**config.mk**
```make
export PLATFORM = asap7
export DESIGN_NAME = router_pkt_src_flat
export DESIGN_NICKNAME = d
export VERILOG_FILES = /design/src/rtl/router_pkg.sv /design/src/rtl/router_pkt_src_if.sv /design/src/rtl/router_pkt_buf.sv /design/src/rtl/router_pkt_src.sv /design/src/flat_wrapper.sv
export SDC_FILE = /design/constraint.sdc
export NUM_CORES = 1
export LEC_CHECK = 0
export ABC_AREA = 1
export BUFFER_PORTS_ARGS = -buffer_cell BUFx3_ASAP7_75t_R
export CAP_MARGIN = 10
export CORE_ASPECT_RATIO = 0.75
export CORE_MARGIN = 1
export CORE_UTILIZATION = 50
export CORNER = BC
export DETAILED_ROUTE_END_ITERATION = 8
export PLACE_DENSITY = 0.74
export SYNTH_ARGS = -nofsm -noshare
export SYNTH_HDL_FRONTEND = slang
export SYNTH_SLANG_ARGS = --single-unit
```
**constraint.sdc**
```tcl
# times in ps, capacitances in fF
create_clock -name clock -period 343 [get_ports clock]
set_input_delay 51.45 -clock clock [delete_from_list [all_inputs] [get_ports clock]]
set_output_delay 51.45 -clock clock [all_outputs]
set_load 5 [all_outputs]
```
**src/rtl/router_pkg.sv**
```systemverilog
// Shared router constants: header field widths, reserved address and packet-source states.
package router_pkg;

    localparam int DATA_W = 8;
    localparam int LEN_W  = 6;
    localparam int ADDR_W = 2;

    localparam logic [ADDR_W-1:0] ADDR_INVALID = 2'b11;

    typedef enum logic [1:0] {
        ST_IDLE = 2'd0,
        ST_HDR  = 2'd1,
        ST_PLD  = 2'd2,
        ST_PAR  = 2'd3
    } pkt_src_state_t;

    function automatic logic [DATA_W-1:0] make_hdr(input logic [LEN_W-1:0]  len,
                                                   input logic [ADDR_W-1:0] dest);
        return {len, dest};
    endfunction

endpackage

```
**src/rtl/router_pkt_src_if.sv**
```systemverilog
// Load, start and router-side handshake bundle of the packet source.
interface router_pkt_src_if #(
    parameter int CNT_W = 16
);
    import router_pkg::*;

    logic                  ld_valid;
    logic [DATA_W-1:0]     ld_data;
    logic                  ld_ready;
    logic                  start;
    logic [ADDR_W-1:0]     start_dest;
    logic                  start_err_inj;
    logic                  start_ready;
    logic                  busy;
    logic                  pkt_valid;
    logic [DATA_W-1:0]     pkt_data;
    logic                  done;
    logic                  start_err;
    logic [CNT_W-1:0]      pkt_count;

    modport master (
        input  ld_valid, ld_data, start, start_dest, start_err_inj, busy,
        output ld_ready, start_ready, pkt_valid, pkt_data, done, start_err, pkt_count
    );

    modport slave (
        output ld_valid, ld_data, start, start_dest, start_err_inj, busy,
        input  ld_ready, start_ready, pkt_valid, pkt_data, done, start_err, pkt_count
    );

endinterface

```
**src/rtl/router_pkt_buf.sv**
```systemverilog
// Payload byte store: one synchronous write port, one combinational read port.
module router_pkt_buf
    import router_pkg::*;
#(
    parameter int MAX_LEN = 63
) (
    input  logic              clock,
    input  logic              i_we,
    input  logic [LEN_W-1:0]  i_wr_addr,
    input  logic [DATA_W-1:0] i_wr_data,
    input  logic [LEN_W-1:0]  i_rd_addr,
    output logic [DATA_W-1:0] o_rd_data
);

    localparam logic [LEN_W-1:0] LAST_ADDR = LEN_W'(MAX_LEN - 1);

    logic [DATA_W-1:0] r_mem [MAX_LEN];

    always_ff @(posedge clock) begin
        if (i_we) begin
            r_mem[i_wr_addr] <= i_wr_data;
        end
    end

    // Addresses past the array return zero instead of reading out of range.
    assign o_rd_data = (i_rd_addr <= LAST_ADDR) ? r_mem[i_rd_addr] : '0;

endmodule

```
**src/rtl/router_pkt_src.sv**
```systemverilog
// Packet source for router_top: buffers a payload, then emits header, payload and parity.
module router_pkt_src
    import router_pkg::*;
#(
    parameter int MAX_LEN = 63,   // at most 63: the header length field is 6 bits
    parameter int CNT_W   = 16
) (
    input  logic             clock,
    input  logic             reset,
    router_pkt_src_if.master bus
);

    localparam logic [LEN_W-1:0] LEN_MAX = LEN_W'(MAX_LEN);

    pkt_src_state_t    r_state;
    logic [LEN_W-1:0]  r_count;
    logic [LEN_W-1:0]  r_rd_ptr;
    logic [DATA_W-1:0] r_parity;
    logic [DATA_W-1:0] r_pkt_data;
    logic              r_pkt_valid;
    logic              r_err_inj;
    logic              r_done;
    logic              r_start_err;
    logic [CNT_W-1:0]  r_pkt_count;

    logic              w_ld_ready;
    logic              w_ld_fire;
    logic [LEN_W-1:0]  w_count_eff;
    logic [DATA_W-1:0] w_rd_data;

    assign w_ld_ready  = (r_state == ST_IDLE) && (r_count < LEN_MAX);
    assign w_ld_fire   = bus.ld_valid && w_ld_ready;
    // A load in the same cycle as a start is counted into that packet.
    assign w_count_eff = r_count + {{(LEN_W-1){1'b0}}, w_ld_fire};

    router_pkt_buf #(
        .MAX_LEN (MAX_LEN)
    ) u_buf (
        .clock     (clock),
        .i_we      (w_ld_fire),
        .i_wr_addr (r_count),
        .i_wr_data (bus.ld_data),
        .i_rd_addr (r_rd_ptr),
        .o_rd_data (w_rd_data)
    );

    always_ff @(posedge clock) begin
        if (reset) begin
            r_state     <= ST_IDLE;
            r_count     <= '0;
            r_rd_ptr    <= '0;
            r_parity    <= '0;
            r_pkt_data  <= '0;
            r_pkt_valid <= 1'b0;
            r_err_inj   <= 1'b0;
            r_done      <= 1'b0;
            r_start_err <= 1'b0;
            r_pkt_count <= '0;
        end else begin
            r_done      <= 1'b0;
            r_start_err <= 1'b0;
            case (r_state)
                ST_IDLE: begin
                    if (w_ld_fire) begin
                        r_count <= w_count_eff;
                    end
                    if (bus.start) begin
                        if ((w_count_eff == '0) || (bus.start_dest == ADDR_INVALID)) begin
                            r_start_err <= 1'b1;
                        end else begin
                            r_state     <= ST_HDR;
                            r_pkt_valid <= 1'b1;
                            r_pkt_data  <= make_hdr(w_count_eff, bus.start_dest);
                            r_parity    <= make_hdr(w_count_eff, bus.start_dest);
                            r_err_inj   <= bus.start_err_inj;
                            r_rd_ptr    <= '0;
                        end
                    end
                end
                ST_HDR, ST_PLD: begin
                    if (!bus.busy) begin
                        if (r_rd_ptr < r_count) begin
                            r_pkt_data <= w_rd_data;
                            r_parity   <= r_parity ^ w_rd_data;
                            r_rd_ptr   <= r_rd_ptr + 1'b1;
                            r_state    <= ST_PLD;
                        end else begin
                            r_state     <= ST_PAR;
                            r_pkt_valid <= 1'b0;
                            r_pkt_data  <= r_parity ^ {DATA_W{r_err_inj}};
                        end
                    end
                end
                ST_PAR: begin
                    if (!bus.busy) begin
                        r_state     <= ST_IDLE;
                        r_pkt_data  <= '0;
                        r_done      <= 1'b1;
                        r_pkt_count <= r_pkt_count + 1'b1;
                        r_count     <= '0;
                        r_rd_ptr    <= '0;
                    end
                end
                default: r_state <= ST_IDLE;
            endcase
        end
    end

    assign bus.ld_ready    = w_ld_ready;
    assign bus.start_ready = (r_state == ST_IDLE);
    assign bus.pkt_valid   = r_pkt_valid;
    assign bus.pkt_data    = r_pkt_data;
    assign bus.done        = r_done;
    assign bus.start_err   = r_start_err;
    assign bus.pkt_count   = r_pkt_count;

endmodule

```
**src/flat_wrapper.sv**
```systemverilog
// flat-port wrapper written by rule: the top's interface ports become plain ports
module router_pkt_src_flat import router_pkg::*;
#(
    parameter int MAX_LEN = 63,                                                   
    parameter int CNT_W   = 16
)
  (clock, reset, bus_ld_valid, bus_ld_data, bus_start, bus_start_dest, bus_start_err_inj, bus_busy, bus_ld_ready, bus_start_ready, bus_pkt_valid, bus_pkt_data, bus_done, bus_start_err, bus_pkt_count);
  router_pkt_src_if #(.CNT_W(CNT_W)) bus_i ();
  input  logic clock;
  input  logic reset;
  input wire logic [$bits(bus_i.ld_valid)-1:0] bus_ld_valid;
  input wire logic [$bits(bus_i.ld_data)-1:0] bus_ld_data;
  input wire logic [$bits(bus_i.start)-1:0] bus_start;
  input wire logic [$bits(bus_i.start_dest)-1:0] bus_start_dest;
  input wire logic [$bits(bus_i.start_err_inj)-1:0] bus_start_err_inj;
  input wire logic [$bits(bus_i.busy)-1:0] bus_busy;
  output wire logic [$bits(bus_i.ld_ready)-1:0] bus_ld_ready;
  output wire logic [$bits(bus_i.start_ready)-1:0] bus_start_ready;
  output wire logic [$bits(bus_i.pkt_valid)-1:0] bus_pkt_valid;
  output wire logic [$bits(bus_i.pkt_data)-1:0] bus_pkt_data;
  output wire logic [$bits(bus_i.done)-1:0] bus_done;
  output wire logic [$bits(bus_i.start_err)-1:0] bus_start_err;
  output wire logic [$bits(bus_i.pkt_count)-1:0] bus_pkt_count;
  assign bus_i.ld_valid = bus_ld_valid;
  assign bus_i.ld_data = bus_ld_data;
  assign bus_i.start = bus_start;
  assign bus_i.start_dest = bus_start_dest;
  assign bus_i.start_err_inj = bus_start_err_inj;
  assign bus_i.busy = bus_busy;
  assign bus_ld_ready = bus_i.ld_ready;
  assign bus_start_ready = bus_i.start_ready;
  assign bus_pkt_valid = bus_i.pkt_valid;
  assign bus_pkt_data = bus_i.pkt_data;
  assign bus_done = bus_i.done;
  assign bus_start_err = bus_i.start_err;
  assign bus_pkt_count = bus_i.pkt_count;
  router_pkt_src #(.MAX_LEN(MAX_LEN), .CNT_W(CNT_W)) u_core (.clock(clock), .reset(reset), .bus(bus_i));
endmodule
```
==> flow_summary_export.csv, run 1 <==
group,metric,value,unit
outcome,status,"complete, no violations",
final_layout,final_common_cell,"DFFHQNx1",
detailed_routing,routed_wl,9000,um
power,p_leak,294,nW
place,port_buffers,44,
timing,tns,0,ps
setup_path,reg2reg_from,"u_core.r_count[1]",
detailed_routing,drt-vias-per-instance,7.70,
timing,maxSlewViolCount,0,
timing,setup_viol,0,
worst_hold_path,min-delay-start,"bus_start_dest[0]",
yosys,synth_top_area_cell,"DFFHQNx1",
yosys,syn-cell-area,421,um2
timing,maxSlewHeadroom,47.6,%
floorplanning,core_area,832,um2
global_route,grt_start_max_net_pins,130,
yosys,ys_seq_elements,560,
clock_tree,cts_tree,"done",
setup_path,worstPathCellList,"NOR3x2, AOI21x1, NAND2x1, OAI21x1, INVx1, OAI21x1, NOR2x1, AOI21x1, OAI21x1, NOR2x2, BUFx3, OAI21x1, AOI21x1",
final_layout,layout.nets,3416,
yosys,ys_async_sr_fraction,0,%
setup_path,startpoint_type,"register",
setup_path,cpMaxStageDelayCell,"DFFHQNx1",
clock_tree,clk_pin_slew,16,ps
detailed_routing,drt_iter0_drc,467,
timing,min_period_over_period,96.4,%
global_route,first_global_vias,23800,
floorplanning,io_pins,45,
timing,finalHoldViolCount,0,
flow_run,maxCapViolations,0,
detailed_routing,dr_wl_m4,1080,um
floorplanning,dieWidth,35.5,um
clock_tree,cts_setup_buffers,0,
detailed_routing,dr_wl_m3,3910,um
yosys,synth_ff_type,"DFFHQNx1",
setup_path,crit_cells,13,
setup_path,r2r_end,"u_core.bus.pkt_data[7]",
final_layout,syn_to_final_growth,3.11,%
timing,worst_slew_pin_slew,168,ps
setup_path,crit_type,"reg2reg",
clock_tree,cts-root-buf,"BUFx8",
clock_tree,cts.sinks,560,
worst_hold_path,holdPathEnd,"u_core.r_parity[0]",
power,vdd_drop_max,5.94,mV
detailed_routing,wl_per_cell,2.47,um
yosys,syn_nets,3507,
timing,fmax,3.02,GHz
setup_path,arrival,390,ps
clock_tree,cts_made_buffers,27,
final_layout,antenna_cells,0,
power,power_density,14600,nW/um2
worst_hold_path,hold_depth,5,
setup_path,cp_top_family,"compound AO/OA/AOI/OAI gates",
yosys,yosysWarnings,1,
global_route,grt_pass1_wl,13600,um
setup_path,cp_slowest_stage_delay,61,ps
setup_path,critPathMaxFanout,8,
floorplanning,initial_utilization,50.6,%
yosys,synth_area_leaders,"DFFHQNx1, AO21x1, NOR2x1",
detailed_routing,drt-m2-wl,3850,um
final_layout,drive_gt1_share,15.6,%
place,gp_congestion,0.590,
setup_path,r2r_slack,12,ps
yosys,yosysTopAreaCellShare,38.8,%
floorplanning,row_count,92,
floorplanning,die_y,27.1,um
setup_path,path_buf_inv,2,
detailed_routing,vias,28100,
setup_path,crit_path_end_kind,"register",
yosys,yosysSeqAreaShare,38.8,%
yosys,synth_area_per_cell,0.121,um2
worst_hold_path,hp-class,"in2reg",
global_route,grt_overflow_total,0,
detailed_routing,antenna_left,0,
global_route,track_usage,11.0,%
clock_tree,htreeDepth,1,
setup_path,path_common_cell,"OAI21x1",
place,hpwlAfterDp,5980,um
yosys,synth_cell_types,39,
power,p_total,6.32,mW
detailed_routing,drc_errors,0,
timing,period_minus_slack,331,ps
floorplanning,die-area,964,um2
yosys,netlist_instances,3491,
final_layout,most-common-layout-cells,"DFFHQNx1, AO21x1, NOR2x1",
setup_path,worstPathRequired,402,ps
detailed_routing,dr.pass1.iters,4,
clock_tree,clock_latency,81,ps
clock_tree,clock_path_buffers,3,
timing,clock_skew,10.5,ps
setup_path,r2r_cells,13,
timing,grt_setup_unrepaired,"false",
-- worst max path at each step --
stage,endpoint,start
finish,u_core.bus.pkt_data[7],u_core.r_count[1]
global route,u_core.bus.pkt_data[7],u_core.r_count[1]
CTS,u_core.bus.pkt_data[7],u_core.r_count[2]
detailed placement,u_core.bus.pkt_data[4],u_core.r_state[1]
global placement,u_core.bus.pkt_data[4],u_core.r_state[1]
floorplan,u_core.r_state[1],u_core.r_state[0]
-- per-stage QoR --
stage	instance area, um2	instances	hold slack, ps	worst slack [ps]	utilization (%)
global route	434	3651	1.78	0.205	52.2
global placement	422	3599	38.5	22.9	50.7
detailed placement	422	3599	38.2	16.5	50.7
CTS	434	3651	1.17	16.5	52.2
floorplan	421	3491	36.9	62.9	-
finish	434	3651	6.39	12.3	52.2
-- area by class of cell --
type	count	area [um2]
Fill cell	4266	397
Tap cell	231	6.74
Clock buffer	46	11.4
Inverter	364	16.2
Timing Repair Buffer	128	13.0
Sequential cell	560	163
Clock inverter	3	0.773
Multi-Input combinational cell	2319	223
-- report_power, final --
group / internal, mW / switching, mW / leakage [nW] / total, mW
Clock: 0.930 / 0.875 / 11.4 / 1.81
Sequential: 2.66 / 0.0974 / 82.2 / 2.76
Combinational: 0.620 / 1.14 / 201 / 1.76
-- cells by family after synthesis --
family          Yosys count  share of synthesized area, %
flops                   560                          38.8
xor+xnor                 11                         0.419
simple gates           1147                          24.4
buf+inv                 612                          8.35
compound gates         1160                          28.0
fa+ha+maj                 1                        0.0312
-- layer usage --
layer	vias up	global-route usage, %	part of all wire (%)
M1	11000	-	-
M2	15500	30.0	43
M4	117	2.78	12
M5	0	1.23	1.7
M7	-	0	0
M6	0	0	0
M3	1545	20.0	43
-- cells in the mapped netlist (17+ instances only) --
cell type / instances
DFFHQNx1: 560
AO21x1: 522
NOR2x1: 518
NAND2x1: 438
INVx1: 356
BUFx2: 228
AOI21x1: 214
OAI21x1: 207
OA21x2: 193
AND2x2: 90
AND3x1: 49
OR2x2: 17
-- state kept, by name (all words and copies together) (netlist names), named ones only --
| signal | count |
|---|---|
| u_core.u_buf.r_mem | 504 |
| u_core.bus.pkt_count | 16 |
| u_core.bus.pkt_data | 8 |
| u_core.r_parity | 8 |
| u_core.r_count | 6 |
| u_core.r_rd_ptr | 6 |
| u_core.r_state | 2 |
| u_core.bus.done | 1 |
| u_core.bus.pkt_valid | 1 |
| u_core.bus.start_err | 1 |
| u_core.r_err_inj | 1 |
-- timing repair --
| item | 4_1_cts | 5_1_grt |
|---|---|---|
| setup endpoints to repair | 0 | 3 |
| hold buffers | 3 | 0 |
| resized for setup | 0 | 1 |
| hold endpoints to repair | 3 | 0 |
-- worst register-to-register path: stages, from the launching register on --
cell and delay, ps:
DFFHQNx1 61, NOR3x2 29, AOI21x1 28, NAND2x1 23, OAI21x1 17, INVx1 11
OAI21x1 8, NOR2x1 11, AOI21x1 14, OAI21x1 22, NOR2x2 29, BUFx3 35
OAI21x1 14, AOI21x1 10
Power figures use the tool's default switching activity.
==> run 2, diff against run 1 <==
--- a/config.mk
+++ b/config.mk
@@ -14,6 +14,9 @@
 export CORNER = BC
 export DETAILED_ROUTE_END_ITERATION = 8
 export PLACE_DENSITY = 0.74
+export RECOVER_POWER = 25
+export REMOVE_ABC_BUFFERS = 1
+export SKIP_LAST_GASP = 1
 export SYNTH_ARGS = -nofsm -noshare
 export SYNTH_HDL_FRONTEND = slang
 export SYNTH_SLANG_ARGS = --single-unit
==> run 2 against run 1 <==
Compared with the run above: sequential power is essentially flat; largest power group unchanged; global-route usage hardly changed; routed wire length increased by 0.70%; final cell count increased by 0.49%; clock skew grew 0.19 ps; worst setup slack got worse by 5.8 ps; fmax is 1.7% lower; sequential cell count is the same; critical path depth is the same; critical path type unchanged; cell area rose by 0.57%.
==> flow_summary_export.csv, run 2 (synthesis results as in run 1) <==
group,metric,value,unit
global_route,grt_start_max_net_pins,62,
power,p_leak,296,nW
floorplanning,die-area,964,um2
clock_tree,cts.sinks,560,
final_layout,top_register,"u_core.u_buf.r_mem",
final_layout,syn_to_final_growth,3.70,%
detailed_routing,routed_wl,9070,um
power,vdd_drop_max,7.66,mV
timing,setup_viol,0,
timing,min_period_over_period,98.1,%
floorplanning,row_count,92,
final_layout,final_core_util,52.5,%
setup_path,crit_type,"reg2reg",
detailed_routing,drt-vias-per-instance,7.68,
outcome,status,"complete, no violations",
final_layout,drive_gt1_share,15.9,%
timing,tns,0,ps
timing,finalHoldViolCount,0,
clock_tree,cts_made_buffers,28,
final_layout,largest_register_ffs,504,
final_layout,final_common_cell,"DFFHQNx1",
global_route,use_m4,2.89,%
place,placed_cell_area,423,um2
detailed_routing,dr.pass1.iters,6,
global_route,grt_use_m2,30.1,%
global_route,use_m3,20.2,%
timing,maxSlewHeadroom,37.9,%
global_route,grt_busiest_layer,"M2",
worst_hold_path,hp-class,"in2reg",
detailed_routing,antenna_left,0,
place,placed_cells_incl_taps,3610,
final_layout,layout.nets,3433,
floorplanning,core_area,832,um2
global_route,track_usage,11.0,%
clock_tree,clk_pin_slew,17,ps
place,hpwlAfterDp,5940,um
floorplanning,io_pins,45,
detailed_routing,drc_errors,0,
setup_path,crit_path_end_kind,"register",
detailed_routing,vias,28200,
clock_tree,htreeDepth,1,
timing,worst_slew_pin_slew,199,ps
timing,grt_setup_unrepaired,"false",
setup_path,critPathMaxFanout,59,
clock_tree,ctsHoldBuffers,8,
place,gp_congestion,0.591,
setup_path,arrival,403,ps
power,power_density,15000,nW/um2
clock_tree,cts_setup_buffers,0,
global_route,grt_pass1_wl,13500,um
final_layout,fillers,4250,
global_route,grt_overflow_total,0,
floorplanning,dieWidth,35.5,um
timing,fmax,2.97,GHz
timing,maxSlewViolCount,0,
timing,layout_setup_ws,6.48,ps
detailed_routing,wl_per_cell,2.47,um
floorplanning,initial_utilization,50.6,%
clock_tree,cts_resized,0,
final_layout,antenna_cells,0,
final_layout,layoutNonFillerInstCount,3669,
place,port_buffers,44,
clock_tree,cts_tree,"done",
flow_run,maxCapViolations,0,
detailed_routing,drt_iter0_drc,652,
floorplanning,die_y,27.1,um
timing,period_minus_slack,337,ps
timing,clock_skew,10.6,ps
global_route,first_global_vias,24100,
clock_tree,clock_latency,82,ps
place,pre_cts_slack,19.1,ps
final_layout,final_area,437,um2
setup_path,startpoint_type,"register",
final_layout,most-common-layout-cells,"DFFHQNx1, AO21x1, NOR2x1",
setup_path,worstPathRequired,409,ps
clock_tree,cts-root-buf,"BUFx8",
clock_tree,clock_path_buffers,3,
run 2: metrics by stage:
| stage | power, mW | hold slack (ps) |
|---|---|---|
| after floorplan | 4.50 | 36.9 |
| after global placement | 4.61 | 38.1 |
| after detailed placement | 4.61 | 38.4 |
| after CTS | 6.55 | 0.165 |
| after global routing | 6.68 | 0.556 |
| final | 6.55 | 1.25 |
run 2: metal layers:
layer,wire length [um],vias up
M5,90,4
M6,4,0
M2,3860,15400
M3,3940,1685
M1,-,11000
M4,1160,88
M7,0,-
run 2: final timing paths:
check | startpoint | end | slack, ps | cells after the start
worst max register to register | register | u_core.r_parity[4] | 6 | 13
worst min register to register | u_core.r_rd_ptr[5] | register | 38 | 1
worst min-delay path | bus_ld_data[3] | u_core.u_buf.r_mem[57][3] | 1 | 3
worst max-delay path | register | u_core.r_parity[4] | 6 | 13
run 2: power by group:
| group | total, mW | internal [mW] | switching (mW) |
|---|---|---|---|
| Combinational | 1.79 | 0.622 | 1.17 |
| Clock | 2.02 | 1.08 | 0.935 |
| Sequential | 2.74 | 2.66 | 0.0827 |
| Total | 6.55 | 4.36 | 2.18 |
run 2: critical path: stages, from the launching register on:
cell      delay [ps]
DFFHQNx3          59
BUFx6f            25
NAND2x1           35
AO21x1            20
AOI21x1            8
OAI21x1           13
INVx1             15
OAI21x1           21
INVx1             11
OAI21x1           11
NAND2x1            9
AOI21x1           11
OAI21x1           10
AOI21x1           10
run 2: layout make-up:
type,instances,area (um2),area share (%)
Inverter,364,16.2,3.70
Clock inverter,10,1.60,0.367
Multi-Input combinational cell,2319,223,51.0
Clock buffer,41,12.5,2.86
Sequential cell,560,163,37.4
Timing Repair Buffer,144,13.7,3.13
Tap cell,231,6.74,1.54
==> run 3, diff against run 2 <==
--- a/config.mk
+++ b/config.mk
@@ -5,7 +5,6 @@
 export SDC_FILE = /design/constraint.sdc
 export NUM_CORES = 1
 export LEC_CHECK = 0
-export ABC_AREA = 1
 export BUFFER_PORTS_ARGS = -buffer_cell BUFx3_ASAP7_75t_R
 export CAP_MARGIN = 10
 export CORE_ASPECT_RATIO = 0.75
==> run 3 against run 2 <==
Compared with the run above: hold slack gained 2.7 ps; sequential power hardly changed; die area down 7.8%; largest power group unchanged; highest routed layer unchanged.
==> flow_summary_export.csv, run 3 <==
group,metric,value,unit
timing,fmax,3.01,GHz
yosys,synthXorXnorAreaFrac,0.710,%
detailed_routing,routed_wl,8770,um
yosys,yosysSeqAreaShare,42.3,%
yosys,synthTopCellsByCount,"DFFHQNx1, NAND2x1, AO21x1, NOR2x1, BUFx2",
setup_path,cpMaxStageDelayCell,"DFFHQNx3",
yosys,synth_area_per_cell,0.127,um2
detailed_routing,vias,26600,
yosys,netlist_instances,3034,
timing,clock_skew,16.6,ps
clock_tree,htreeDepth,1,
detailed_routing,antenna_left,0,
flow_run,maxCapViolations,0,
yosys,yosys.area_share.simple,26.1,%
yosys,synthAdderAreaFrac,0,%
yosys,synth_ff_type,"DFFHQNx1",
setup_path,worstPathRequired,415,ps
clock_tree,clock_path_buffers,3,
yosys,synth_compound_area_share,23.9,%
setup_path,path_buf_inv,2,
timing,finalHoldViolCount,0,
timing,maxSlewViolCount,0,
floorplanning,dieWidth,34.1,um
place,placed_cell_area,384,um2
timing,min_period_over_period,96.8,%
timing,setup_viol,0,
setup_path,worstPathCellList,"INVx3, BUFx6f, NAND2x1, AO33x2, OR4x1, AND3x1, AO32x1, AO222x2, OA21x2",
power,vdd_drop_max,7.08,mV
global_route,grt_pass1_wl,13100,um
clock_tree,cts_tree,"done",
timing,tns,0,ps
power,p_leak,278,nW
global_route,grt_start_max_net_pins,67,
final_layout,most-common-layout-cells,"DFFHQNx1, NAND2x1, AO21x1",
clock_tree,cts_made_buffers,27,
detailed_routing,drt-vias-per-instance,8.44,
detailed_routing,dr.pass1.iters,4,
yosys,yosysTopAreaCellShare,42.3,%
setup_path,arrival,404,ps
yosys,ys_seq_elements,560,
yosys,synth_top_area_cell,"DFFHQNx1",
final_layout,drive_gt1_share,22.9,%
yosys,syn-cell-area,386,um2
clock_tree,clock_latency,85,ps
timing,layout_setup_ws,11.1,ps
outcome,status,"complete, no violations",
global_route,track_usage,11.5,%
clock_tree,cts-root-buf,"BUFx8",
global_route,first_global_vias,23100,
final_layout,largest_register_ffs,504,
setup_path,crit_type,"reg2reg",
yosys,yosysWarnings,1,
timing,worst_slew_pin_slew,214,ps
power,power_density,14100,nW/um2
yosys,ys_async_sr_fraction,0,%
final_layout,antenna_cells,0,
clock_tree,clk_pin_slew,17,ps
setup_path,critPathMaxFanout,47,
clock_tree,ctsHoldBuffers,6,
floorplanning,row_count,88,
place,pre_cts_slack,15.8,ps
floorplanning,initial_utilization,50.8,%
place,hpwlAfterDp,5690,um
clock_tree,cts_setup_buffers,0,
final_layout,final_common_cell,"DFFHQNx1",
final_layout,final_area,397,um2
yosys,synth_most_common_cell,"DFFHQNx1",
power,p_total,5.59,mW
clock_tree,cts.sinks,560,
yosys,synth_cell_types,41,
place,port_buffers,44,
detailed_routing,drc_errors,0,
final_layout,top_register,"u_core.u_buf.r_mem",
setup_path,cp_slowest_stage_delay,63,ps
floorplanning,die_y,26.1,um
final_layout,layout.nets,2927,
floorplanning,core_area,761,um2
yosys,synth_comb_area_leader,"simple AND/OR/NAND/NOR gates",
floorplanning,die-area,889,um2
clock_tree,cts_resized,0,
detailed_routing,drt_iter0_drc,617,
setup_path,cp_top_family,"compound AO/OA/AOI/OAI gates",
floorplanning,io_pins,45,
place,gp_congestion,0.596,
yosys,synth_area_leaders,"DFFHQNx1, NAND2x1, AO21x1",
setup_path,startpoint_type,"register",
timing,maxSlewHeadroom,33.2,%
timing,period_minus_slack,332,ps
global_route,grt_overflow_total,0,
timing,grt_setup_unrepaired,"false",
setup_path,crit_path_end_kind,"register",
worst_hold_path,hp-class,"in2reg",
final_layout,syn_to_final_growth,2.71,%
detailed_routing,wl_per_cell,2.78,um
==> run 3: cell types whose count changed in the layout (fill, tap and decap cells not counted), sizes merged, moves of 108 or more <==
cell / change
NOR2: -191
AOI21: -197
OAI21: -160
INV: -180
AO21: -108
OA211: +124
==> run 3: cells by family after synthesis <==
| group | count (synthesis) |
|---|---|
| buf+inv | 444 |
| simple gates | 1125 |
| flops | 560 |
| compound gates | 888 |
| xor+xnor | 17 |
==> run 3: power breakdown <==
group	total, mW	switching (mW)	internal [mW]
Sequential	2.73	0.0851	2.65
Combinational	0.948	0.515	0.433
Clock	1.90	0.904	1.00
Total	5.59	1.50	4.08
==> run 3: path summary, 6_finish.rpt <==
path / startpoint / to / slack (ps) / cells past startpoint
worst max register to register: register / u_core.bus.pkt_data[0] / 11 / 9
worst min register to register: u_core.u_buf.r_mem[31][3] / u_core.u_buf.r_mem[31][3] / 38 / 1
worst max-delay path: register / u_core.bus.pkt_data[0] / 11 / 9
worst min-delay path: reset / u_core.r_count[4] / 4 / 3
==> run 3: final cells by class <==
type | instances | area (um2)
Fill cell | 3549 | 364
Multi-Input combinational cell | 2030 | 196
Sequential cell | 560 | 163
Clock buffer | 39 | 11.6
Timing Repair Buffer | 110 | 10.1
Inverter | 182 | 8.00
Tap cell | 221 | 6.44
Clock inverter | 11 | 1.33
==> run 3: per-stage QoR <==
stage / util, % / hold slack [ps] / std cells
detailed placement: 50.4 / 37.9 / 3095
CTS: 52.2 / 0.892 / 3151
global route: 52.1 / 2.76 / 3153
global placement: 50.4 / 37.5 / 3095
finish: 52.1 / 3.98 / 3153
floorplan: - / 36.5 / 2772
==> run 3: tightest hold or removal path, cell delays in order <==
cell and delay [ps]:
BUFx2 10, BUFx3 21, NOR2x1 14
==> run 3: routing by layer <==
| layer | vias up | wire, um | GRT usage, % |
|---|---|---|---|
| M7 | - | 0 | 0 |
| M6 | 0 | 1 | 0 |
| M5 | 4 | 133 | 1.15 |
| M4 | 122 | 1250 | 3.80 |
| M3 | 1873 | 3920 | 21.7 |
| M2 | 14600 | 3470 | 29.7 |
| M1 | 9979 | - | - |
